$ cat config.mk
export PLATFORM = ihp-sg13g2
export DESIGN_NAME = if_id_skid_reg
export DESIGN_NICKNAME = d
export VERILOG_FILES = /design/src/rtl/if_id_skid_reg_pkg.sv /design/src/rtl/sat_counter.sv /design/src/rtl/if_id_skid_reg.sv
export SDC_FILE = /design/constraint.sdc
export NUM_CORES = 1
export LEC_CHECK = 0
export ABC_AREA = 1
export BUFFER_PORTS_ARGS = -buffer_cell sg13g2_buf_1
export CAP_MARGIN = 40
export CORE_AREA = 20 20 235 238
export CTS_BUF_LIST = sg13g2_buf_16
export DETAILED_ROUTE_END_ITERATION = 12
export DIE_AREA = 0 0 255 258
export PLACE_DENSITY = 0.54
export SLEW_MARGIN = 20
export SYNTH_ARGS = -nofsm -noshare
export SYNTH_HDL_FRONTEND = slang
export SYNTH_HIERARCHICAL = 1
export SYNTH_SLANG_ARGS = --single-unit
export TNS_END_PERCENT = 30
$ cat constraint.sdc
create_clock -name clk -period 1.68 [get_ports clk]
set_input_delay 0.252 -clock clk [delete_from_list [all_inputs] [get_ports clk]]
set_output_delay 0.252 -clock clk [all_outputs]
set_load 0.01 [all_outputs]
$ cat src/rtl/if_id_skid_reg_pkg.sv
// Shared definitions for the fetch/decode skid register and its helpers.
package if_id_skid_reg_pkg;

  typedef enum logic [1:0] {
    ST_EMPTY = 2'd0,
    ST_ONE   = 2'd1,
    ST_TWO   = 2'd2
  } state_e;

  // A32 "andeq r0, r0, r0": the all-zero word executes as a NOP.
  localparam logic [31:0] ARM_NOP = 32'h0000_0000;

endpackage

$ cat src/rtl/sat_counter.sv
// Saturating up-counter with synchronous clear; holds at all-ones.
module sat_counter #(
  parameter int unsigned W = 16
) (
  input  logic         clk,
  input  logic         clr,
  input  logic         inc,
  output logic [W-1:0] count
);

  logic [W-1:0] count_q, count_d;

  always_comb begin
    count_d = count_q;
    if (clr) begin
      count_d = '0;
    end else if (inc && (count_q != '1)) begin
      count_d = count_q + W'(1);
    end
  end

  always_ff @(posedge clk) begin
    count_q <= count_d;
  end

  assign count = count_q;

endmodule

$ cat src/rtl/if_id_skid_reg.sv
// Fetch/decode pipeline register with a 2-entry skid buffer, registered in_ready,
// freeze/flush control, NOP insertion on bubbles and a saturating stall counter.
module if_id_skid_reg
  import if_id_skid_reg_pkg::*;
#(
  parameter int unsigned          PC_W      = 32,
  parameter int unsigned          DATA_W    = 32,
  parameter logic [DATA_W-1:0]    NOP_VALUE = DATA_W'(ARM_NOP),
  parameter int unsigned          CNT_W     = 16
) (
  input  logic              clk,
  input  logic              rst,
  input  logic              flush,
  input  logic              freeze,
  input  logic              in_valid,
  output logic              in_ready,
  input  logic [PC_W-1:0]   in_pc,
  input  logic [DATA_W-1:0] in_data,
  output logic              out_valid,
  input  logic              out_ready,
  output logic [PC_W-1:0]   out_pc,
  output logic [DATA_W-1:0] out_data,
  output logic [CNT_W-1:0]  stall_count
);

  state_e              state_q, state_d;
  logic [PC_W-1:0]     main_pc_q, main_pc_d, skid_pc_q, skid_pc_d;
  logic [DATA_W-1:0]   main_data_q, main_data_d, skid_data_q, skid_data_d;
  logic                push, pop, stall_inc;

  // in_ready is a function of registered state and freeze only, so no
  // combinational path runs from out_ready back to the upstream stage.
  assign in_ready  = (state_q != ST_TWO) && !freeze;
  assign out_valid = (state_q != ST_EMPTY) && !freeze;
  assign push      = in_valid && in_ready && !flush;
  assign pop       = out_valid && out_ready;

  always_comb begin
    state_d     = state_q;
    main_pc_d   = main_pc_q;
    main_data_d = main_data_q;
    skid_pc_d   = skid_pc_q;
    skid_data_d = skid_data_q;
    if (flush) begin
      state_d     = ST_EMPTY;
      main_pc_d   = '0;
      main_data_d = '0;
      skid_pc_d   = '0;
      skid_data_d = '0;
    end else if (!freeze) begin
      case (state_q)
        ST_EMPTY: begin
          if (push) begin
            state_d     = ST_ONE;
            main_pc_d   = in_pc;
            main_data_d = in_data;
          end
        end
        ST_ONE: begin
          if (push && pop) begin
            main_pc_d   = in_pc;
            main_data_d = in_data;
          end else if (push) begin
            state_d     = ST_TWO;
            skid_pc_d   = in_pc;
            skid_data_d = in_data;
          end else if (pop) begin
            state_d     = ST_EMPTY;
            main_pc_d   = '0;
            main_data_d = '0;
          end
        end
        ST_TWO: begin
          if (pop) begin
            state_d     = ST_ONE;
            main_pc_d   = skid_pc_q;
            main_data_d = skid_data_q;
            skid_pc_d   = '0;
            skid_data_d = '0;
          end
        end
        default: state_d = ST_EMPTY;
      endcase
    end
  end

  always_ff @(posedge clk) begin
    if (rst) begin
      state_q     <= ST_EMPTY;
      main_pc_q   <= '0;
      main_data_q <= '0;
      skid_pc_q   <= '0;
      skid_data_q <= '0;
    end else begin
      state_q     <= state_d;
      main_pc_q   <= main_pc_d;
      main_data_q <= main_data_d;
      skid_pc_q   <= skid_pc_d;
      skid_data_q <= skid_data_d;
    end
  end

  assign out_pc   = (state_q == ST_EMPTY) ? '0 : main_pc_q;
  assign out_data = (state_q == ST_EMPTY) ? NOP_VALUE : main_data_q;

  assign stall_inc = (state_q != ST_EMPTY) && !flush && !pop;

  sat_counter #(
    .W (CNT_W)
  ) u_stall_cnt (
    .clk   (clk),
    .clr   (rst),
    .inc   (stall_inc),
    .count (stall_count)
  );

endmodule
==> results of run 1 <==
==> flip-flops by register name (all words and copies together), names as in the netlist <==
name	flops
main_data_q	32
main_pc_q	32
skid_data_q	32
skid_pc_q	32
state_q	2
u_stall_cnt/count	16
==> metal layers <==
| metal | share of wire [%] | GRT usage [%] | vias to the layer above |
|---|---|---|---|
| Metal1 | - | - | 4453 |
| Metal2 | 54 | 17.2 | 3423 |
| Metal3 | 44 | 11.1 | 90 |
| Metal4 | 1.7 | 0.0134 | 0 |
| Metal5 | 0 | 0 | - |
==> report_power, final <==
group	switching [W]	internal [W]	total [W]
Sequential	0.0000263	0.00485	0.00487
Combinational	0.000496	0.000294	0.000790
Clock	0.00153	0.00424	0.00578
==> final cells by class <==
cell class	count	area, µm²
Inverter	89	495
Sequential cell	146	7160
Multi-Input combinational cell	816	7050
Clock inverter	14	76.2
Fill cell	2888	24700
Tie cell	146	1060
Timing Repair Buffer	323	2700
Clock buffer	49	2220
==> Yosys cell counts (6+ instances only) <==
master,count,share of area (%)
nand2_1,301,14
a21oi_1,163,9.3
dfrbpq_1,146,45
nor2_1,144,6.6
inv_1,85,2.9
nand3_1,80,4.6
nand2_2,56,3.8
a21oi_2,46,4.2
buf_1,35,1.6
buf_2,22,1.3
buf_4,13,1.2
buf_8,12,1.8
buf_16,7,2.0
nor2b_1,6,0.34
==> kinds of logic after synthesis <==
kind of cell / count (synthesis) / share of synthesized area [%]
simple gates: 603 / 30.2
compound gates: 209 / 13.5
buf+inv: 178 / 10.9
other cells: 2 / 0.0912
xor+xnor: 4 / 0.365
flops: 146 / 44.9
==> metrics by stage <==
stage	instances	TNS, ps
floorplan	1286	0
global placement	1504	0
detailed placement	1504	0
CTS	1567	-4.53
global route	1583	-1010
finish	1583	0
==> worst max-delay path by stage <==
| stage | startpoint | end | cells past startpoint |
|---|---|---|---|
| floorplan | u_stall_cnt/count[0]$_SDFFE_PP0P_ | u_stall_cnt/count[0]$_SDFFE_PP0P_ | 12 |
| global placement | u_stall_cnt/count[0]$_SDFFE_PP0P_ | u_stall_cnt/count[1]$_SDFFE_PP0P_ | 12 |
| detailed placement | u_stall_cnt/count[0]$_SDFFE_PP0P_ | u_stall_cnt/count[9]$_SDFFE_PP0P_ | 11 |
| CTS | u_stall_cnt/count[0]$_SDFFE_PP0P_ | u_stall_cnt/count[9]$_SDFFE_PP0P_ | 11 |
| global route | u_stall_cnt/count[0]$_SDFFE_PP0P_ | u_stall_cnt/count[2]$_SDFFE_PP0P_ | 12 |
| finish | u_stall_cnt/count[0]$_SDFFE_PP0P_ | u_stall_cnt/count[7]$_SDFFE_PP0P_ | 12 |
==> worst min-delay path, stage by stage <==
cell	delay [ps]
buf_1	60
nand2_1	40
a21oi_1	50
==> timing repair <==
item	CTS	global route
setup buffers	0	16
endpoints found under the setup margin	17	32
cloned	0	0
pin swaps	0	6
resized for setup	6	26
==> impl_metrics.tcl, run 1 <==
set metrics [dict create \
    crit_type "reg -> reg" \
    gr-total-overflow 0 \
    rrSetupSlack_ps 30 \
    io_pins 152 \
    violations "max-fanout violations" \
    avgViaCountPerCell 5.03 \
    dr_wl_metal3_um 15000 \
    nets 1641 \
    critPathLaunchType "flop" \
    max_stage_delay_ps 190 \
    drv_cap 0 \
    min_path_cells 3 \
    fp.coreArea_mm2 0.0454 \
    cts_max_level 5 \
    fin_crit_ps 1650 \
    timing.hold.ws_ps 149 \
    fin_area_mm2 0.0208 \
    required_ps 1850 \
    status "complete, but fails checks" \
    r2r-start "u_stall_cnt/count[0]$_SDFFE_PP0P_" \
    synth_cell_type_count 26 \
    vias 7966 \
    setup_ws_ps 26.9 \
    synth.avg_cell_area_um2 13.9 \
    die-area_mm2 0.0658 \
    ant_nets 0 \
    post-route-drc-count 0 \
    min-delay-start "in_pc[31]" \
    fp-row-count 56 \
    routed-wl-metal4_um 589 \
    rsz0062_at_grt "true" \
    drv_slew 0 \
    area_growth_syn_to_layout_pct 30.5 \
    r2r_end "u_stall_cnt/count[7]$_SDFFE_PP0P_" \
    fin_crit_sh_pct 98.4 \
    drtIter0Drc 275 \
    post_dp_cell_area_mm2 0.0182 \
    gp_congestion 0.515 \
    drt_first_pass_iters 4 \
    worst_r2r_path_depth 12 \
    drv_fanout 1 \
    cts_tree "done" \
    synth-seq-cells 146 \
    grt_start_max_net_pins 17 \
    clockBufferDepth 3 \
    path_cells "nand2_2, nor3_2, nand4_1, nor3_2, nand3_1, nor3_2, nand3_1, buf_2, buf_8, nand3_1, buf_1, a21oi_2" \
    slew_headroom_pct 88.6 \
    setup_viol 0 \
    crit_path_end_kind "flop" \
    synth_cells 1142 \
    hold_end "main_pc_q[31]$_SDFFE_PP0P_" \
    worst_slew_pin_slew_ps 287 \
    grt_antenna_before_repair 0 \
    mostFrequentLayoutCell "nand2_1" \
    hp-class "in -> reg" \
    cpLargestDelayFamily "simple AND/OR/NAND/NOR gates" \
    fin_skew_ps 6.19 \
    fin_util_pct 45.7 \
    ir_drop_mv 21.6 \
    p_leak_nw 1640 \
    taps 0 \
    cts_buffers 49 \
    drt-metal2-wl_um 18400 \
    clk_pin_slew_ps 20 \
    ys.flop_type "dfrbpq_1" \
    mostFrequentLayoutCells "nand2_1 (297), buf_1 (262), a21oi_1 (161)" \
    crit_arrival_ps 1820 \
    path_buf_inv 3 \
    synthesis.area_mm2 0.0159 \
    max_freq_ghz 0.605 \
    clock-sinks 146 \
    post-place-ws_ps 9.14 \
    wl_per_cell_um 21.5 \
    root_buffer "buf_16" \
    cts_hold_buffers 0 \
    initial_core_util_pct 35.0 \
    drive_above_1_share_pct 14.8 \
    seq_area_frac_synth_pct 44.9 \
    hold_viol 0 \
    die_x_um 255 \
    io_buffer_count 151 \
    grt_usage_pct 6.92 \
    path_max_fanout 8 \
    dp_hpwl_um 26400 \
    grt_pass1_vias 8266 \
    die_h_um 258 \
    finalPower_w 0.0114 \
    clock_latency_ps 290 \
    n_antenna_cell 0 \
    wl_um 34000 \
    yosysWarningCount 4 \
    cellPowerDensity_mw_per_mm2 551 \
    grt_first_pass_wirelength_um 53400 \
    worst_path_max_delay_cell "dfrbpq_2" \
]
(Power assumes the default switching activity.)
==> run 2: changes to the inputs <==
Settings changed: CORE_AREA 20 20 235 238 to 20 20 274 277, DIE_AREA 0 0 255 258 to 0 0 294 297, PLACE_DENSITY 0.54 to 0.42.
==> run 2 against run 1 <==
Effect of this change:
- power increased by 0.35%
- cell area grew 0.42%
- clock power barely moved
- flip-flop and latch count unchanged
- sequential share of layout area decreased by 0.14 points
- non-clock buffer count increased by 4
- routed wire length increased by 6.1%
- critical path depth down 1
- the run still ends with max-fanout violations unresolved
- clock skew shrank 2.3 ps
- first-iteration DRC count decreased by 3.3%
- via count fell by 1.2%
- combinational power up 3%
==> impl_metrics.tcl, run 2 (synthesis results as in run 1) <==
set metrics [dict create \
    violations "max-fanout violations" \
    setup_viol 0 \
    grt_util_metal2_pct 13.0 \
    drtIter0Drc 266 \
    crit_path_end_kind "flop" \
    clock-sinks 146 \
    post-route-drc-count 0 \
    fin_skew_ps 3.93 \
    grt_first_pass_wirelength_um 55900 \
    hp-class "in -> reg" \
    n_antenna_cell 0 \
    p_seq_share_pct 42.5 \
    placed_cells 1516 \
    path_max_fanout 7 \
    fin_crit_sh_pct 96.3 \
    drive_above_1_share_pct 14.9 \
    ant_nets 0 \
    r2r_end "u_stall_cnt/count[6]$_SDFFE_PP0P_" \
    worst_r2r_path_depth 11 \
    clockPowerShare_pct 50.5 \
    p_leak_nw 2790 \
    critPathLaunchType "flop" \
    initial_core_util_pct 24.8 \
    taps 0 \
    crit_start "u_stall_cnt/count[0]$_SDFFE_PP0P_" \
    swShare_pct 18.1 \
    cts_tree "done" \
    fin_crit_ps 1620 \
    dp_hpwl_um 28500 \
    critPathCapture "u_stall_cnt/count[6]$_SDFFE_PP0P_" \
    r2r-start "u_stall_cnt/count[0]$_SDFFE_PP0P_" \
    status "complete, but fails checks" \
    drv_fanout 1 \
    max_freq_ghz 0.618 \
    die-area_mm2 0.0873 \
    grt_antenna_before_repair 0 \
    p_int_w 0.00940 \
    grtUsagemetal4_pct 0 \
    grt_usage_pct 5.50 \
    slew_headroom_pct 88.9 \
    finalPower_w 0.0115 \
    busiest_layer "Metal2" \
    cts_buffers 49 \
    combPwrFrac_pct 7.1 \
    avgViaCountPerCell 4.96 \
    vias 7873 \
    grt_start_max_net_pins 17 \
    clk_pin_slew_ps 20 \
    worst_slew_pin_slew_ps 279 \
    drt_first_pass_iters 5 \
    clock_latency_ps 290 \
    required_ps 1850 \
    min_path_cells 3 \
    io_pins 152 \
    finalNonFillerCells 1587 \
    nets 1645 \
    io_buffer_count 151 \
    crit_type "reg -> reg" \
    crit_arrival_ps 1790 \
    ir_drop_mv 14.4 \
    gr-total-overflow 0 \
    p_sw_w 0.00208 \
    wl_um 36000 \
    wl_per_cell_um 22.7 \
    grt_pass1_vias 8276 \
    fin_setup_tns_ps 0 \
    fp-row-count 67 \
    grt_use_metal3_pct 9.36 \
    drv_cap 0 \
    area_growth_syn_to_layout_pct 31.0 \
    cts_max_level 5 \
    mostFrequentLayoutCell "nand2_1" \
    rsz0062_at_grt "true" \
    rrSetupSlack_ps 60 \
    die_h_um 297 \
    clockBufferDepth 3 \
    fp.coreArea_mm2 0.0642 \
    die_x_um 294 \
    mostFrequentLayoutCells "nand2_1 (298), buf_1 (263), a21oi_1 (160)" \
    drv_slew 0 \
    hold_viol 0 \
    setup_ws_ps 62.1 \
    root_buffer "buf_16" \
    gp_congestion 0.498 \
    post-place-ws_ps 57.5 \
    cellPowerDensity_mw_per_mm2 551 \
]
[run 2: cell types whose count changed in the layout (fill, tap and decap cells not counted), sizes merged]
cell / delta
buf: +4
[run 2: through the flow]
stage,utilization (%),hold WS [ps],area (µm²)
finish,32.5,148,20900
global route,32.5,106,20900
global placement,28.6,278,18400
floorplan,-,266,17000
detailed placement,28.6,282,18400
CTS,32.2,86.8,20700
[run 2: repair_timing]
item | 4_1_cts | 5_1_grt
gates resized for setup | 6 | 23
setup buffers | 0 | 8
endpoints found under the setup margin | 35 | 44
hold buffers | 0 | 0
pin swaps | 0 | 8
[run 2: routing by layer]
layer	routed length [µm]	up-vias
Metal1	-	4464
Metal4	167	0
Metal5	0	-
Metal2	19300	3378
Metal3	16600	31
[run 2: worst min path at each step]
stage,start,endpoint,slack [ps]
global route,in_pc[25],main_pc_q[25]$_SDFFE_PP0P_,110
global placement,skid_pc_q[19]$_SDFFE_PP0P_,skid_pc_q[19]$_SDFFE_PP0P_,280
floorplan,skid_data_q[20]$_SDFFE_PP0P_,skid_data_q[20]$_SDFFE_PP0P_,270
CTS,in_pc[25],main_pc_q[25]$_SDFFE_PP0P_,90
finish,in_pc[25],main_pc_q[25]$_SDFFE_PP0P_,150
detailed placement,skid_pc_q[20]$_SDFFE_PP0P_,skid_pc_q[20]$_SDFFE_PP0P_,280
[run 2: worst max-delay path: stages, from the launching register on]
cell and delay (ps):
dfrbpq_2 190, nand2_2 70, nor3_2 110, nand4_1 160
nor3_2 130, nand3_1 140, nor3_2 130, nand3_1 200
buf_2 170, nand3_1 80, nand2_1 60, nor2_1 50
[run 2: power by group through the flow]
stage	Combinational, W	Sequential, W	Clock [W]
after detailed placement	0.000807	0.00491	0
after global placement	0.000808	0.00491	0
after CTS	0.000814	0.00487	0.00591
final	0.000810	0.00488	0.00580
after floorplan	0.000596	0.00490	0
after global routing	0.000930	0.00488	0.00607
[run 2: layout make-up]
class	instances	area, µm²
sequential	146	7160
fill	4409	43300
timing repair buffer	327	2790
multi-input combinational	816	7050
clock buffer	49	2220
clock inverter	14	76.2
tie	146	1060
inverter	89	495
==> run 3: changes to the inputs <==
==> constraint.sdc (replaced) <==
create_clock -name clk -period 1.68 [get_ports clk]
set_input_delay 0.084 -clock clk [delete_from_list [all_inputs] [get_ports clk]]
set_output_delay 0.084 -clock clk [all_outputs]
set_load 0.01 [all_outputs]
==> run 3 against run 2 <==
Effect of this change:
- the run still ends with max-fanout violations unresolved
- routed wire length down 0.82%
- first-iteration DRC count down 11%
- global-route usage about the same
- critical path depth up 1
- critical endpoint is now u_stall_cnt/count[8]$_SDFFE_PP0P_
- largest cell class unchanged
- largest power group unchanged
==> impl_metrics.tcl, run 3 (synthesis results as in run 1) <==
set metrics [dict create \
    p_seq_share_pct 42.2 \
    hold_viol 0 \
    clock-sinks 146 \
    drv_cap 0 \
    min_path_cells 5 \
    clockPowerShare_pct 50.3 \
    grt_pass1_vias 8664 \
    drt_first_pass_iters 4 \
    clk_pin_slew_ps 20 \
    hp-class "in -> reg" \
    initial_core_util_pct 24.8 \
    fp-row-count 67 \
    crit_arrival_ps 1710 \
    swShare_pct 18.1 \
    max_freq_ghz 0.649 \
    post-place-ws_ps 86.4 \
    taps 0 \
    fin_crit_ps 1540 \
    post-route-drc-count 0 \
    path_max_fanout 5 \
    drt-metal2-wl_um 19400 \
    worst_r2r_path_depth 12 \
    slew_headroom_pct 89.2 \
    cts_tree "done" \
    grt_first_pass_wirelength_um 56600 \
    ir_drop_mv 8.56 \
    dr_wl_metal3_um 16200 \
    drv_fanout 1 \
    r2r-start "u_stall_cnt/count[0]$_SDFFE_PP0P_" \
    min-delay-start "rst" \
    cellPowerDensity_mw_per_mm2 535 \
    vias 7936 \
    mostFrequentLayoutCells "nand2_1 (301), buf_1 (265), a21oi_1 (163)" \
    worst_slew_pin_slew_ps 270 \
    grt_start_max_net_pins 17 \
    gp_congestion 0.499 \
    area_growth_syn_to_layout_pct 35.6 \
    avgViaCountPerCell 4.84 \
    r2r_end "u_stall_cnt/count[8]$_SDFFE_PP0P_" \
    critPathLaunchType "flop" \
    gr-total-overflow 0 \
    fin_crit_sh_pct 91.7 \
    timing.hold.ws_ps 118 \
    fin_setup_tns_ps 0 \
    cts_buffers 49 \
    p_leak_nw 2770 \
    p_sw_w 0.00209 \
    combPwrFrac_pct 7.5 \
    drive_above_1_share_pct 12.8 \
    routed-wl-metal4_um 191 \
    die_h_um 297 \
    crit_path_end_kind "flop" \
    wl_um 35700 \
    clock_latency_ps 290 \
    drv_slew 0 \
    fp.coreArea_mm2 0.0642 \
    io_buffer_count 151 \
    mostFrequentLayoutCell "nand2_1" \
    fin_skew_ps 3.84 \
    violations "max-fanout violations" \
    clockBufferDepth 3 \
    die_x_um 294 \
    die-area_mm2 0.0873 \
    hold_end "main_pc_q[2]$_SDFFE_PP0P_" \
    wl_per_cell_um 21.8 \
    p_int_w 0.00945 \
    finalPower_w 0.0115 \
    rsz0062_at_grt "true" \
    status "complete, but fails checks" \
    root_buffer "buf_16" \
    ant_nets 0 \
    required_ps 1850 \
    dp_hpwl_um 28000 \
    cts_max_level 5 \
    drtIter0Drc 236 \
    setup_viol 0 \
    nets 1696 \
    io_pins 152 \
    n_antenna_cell 0 \
    crit_type "reg -> reg" \
    grt_antenna_before_repair 0 \
    grt_usage_pct 5.54 \
    rrSetupSlack_ps 140 \
    setup_ws_ps 139 \
]
[run 3: per-stage QoR]
stage	cells	util (%)	cell area, µm²
finish	1638	33.6	21600
global route	1638	33.6	21600
CTS	1637	33.6	21500
detailed placement	1510	28.4	18200
global placement	1510	28.4	18200
floorplan	1286	-	17000
[run 3: worst max-delay path: stages (launching register included)]
cell and delay (ps):
dfrbpq_1 210, nand2_2 90, nor3_2 90, nand4_1 150
nor3_2 120, nand3_1 130, nor3_2 100, nand3_1 140
buf_4 110, buf_1 110, nand3_1 50, nand2_1 60
nor2b_1 50
[run 3: power groups by stage]
stage	Combinational, W	Sequential (W)	Clock [W]
floorplan	0.000596	0.00490	0
global placement	0.000785	0.00491	0
finish	0.000864	0.00487	0.00580
CTS	0.000879	0.00487	0.00592
global route	0.000994	0.00488	0.00609
detailed placement	0.000784	0.00491	0
[run 3: how the worst max path moves through the flow]
stage	start	end	slack, ps	depth (start not counted)
after floorplan	u_stall_cnt/count[0]$_SDFFE_PP0P_	u_stall_cnt/count[0]$_SDFFE_PP0P_	280	12
after global placement	u_stall_cnt/count[0]$_SDFFE_PP0P_	u_stall_cnt/count[1]$_SDFFE_PP0P_	150	12
after detailed placement	u_stall_cnt/count[0]$_SDFFE_PP0P_	u_stall_cnt/count[5]$_SDFFE_PP0P_	90	11
after CTS	state_q[0]$_SDFFE_PP0P_	out_data[18]	30	7
after global routing	u_stall_cnt/count[0]$_SDFFE_PP0P_	u_stall_cnt/count[2]$_SDFFE_PP0P_	-7	12
final	u_stall_cnt/count[0]$_SDFFE_PP0P_	u_stall_cnt/count[8]$_SDFFE_PP0P_	140	12
[run 3: layer usage]
| metal | vias up | track usage (%) | part of all wire [%] |
|---|---|---|---|
| Metal1 | 4573 | - | - |
| Metal2 | 3331 | 13.2 | 54 |
| Metal3 | 32 | 9.30 | 45 |
| Metal4 | 0 | 0 | 0.53 |
| Metal5 | - | 0 | 0 |
[run 3: layout make-up]
class,instances,area (µm²)
clock inverters,14,76.2
multi-input cells,816,7010
tie cells,146,1060
fillers,4370,42600
flip-flops and latches,146,7150
repair buffers,378,3560
clock buffers,49,2220
inverters,89,495
[run 3: what timing repair did]
item                                    4_1_cts  5_1_grt
endpoints found under the hold margin        64        0
pin swaps                                     0        2
endpoints found under the setup margin        8       48
hold buffers                                 64        0
resized for setup                             1        6
setup buffers                                 0        1
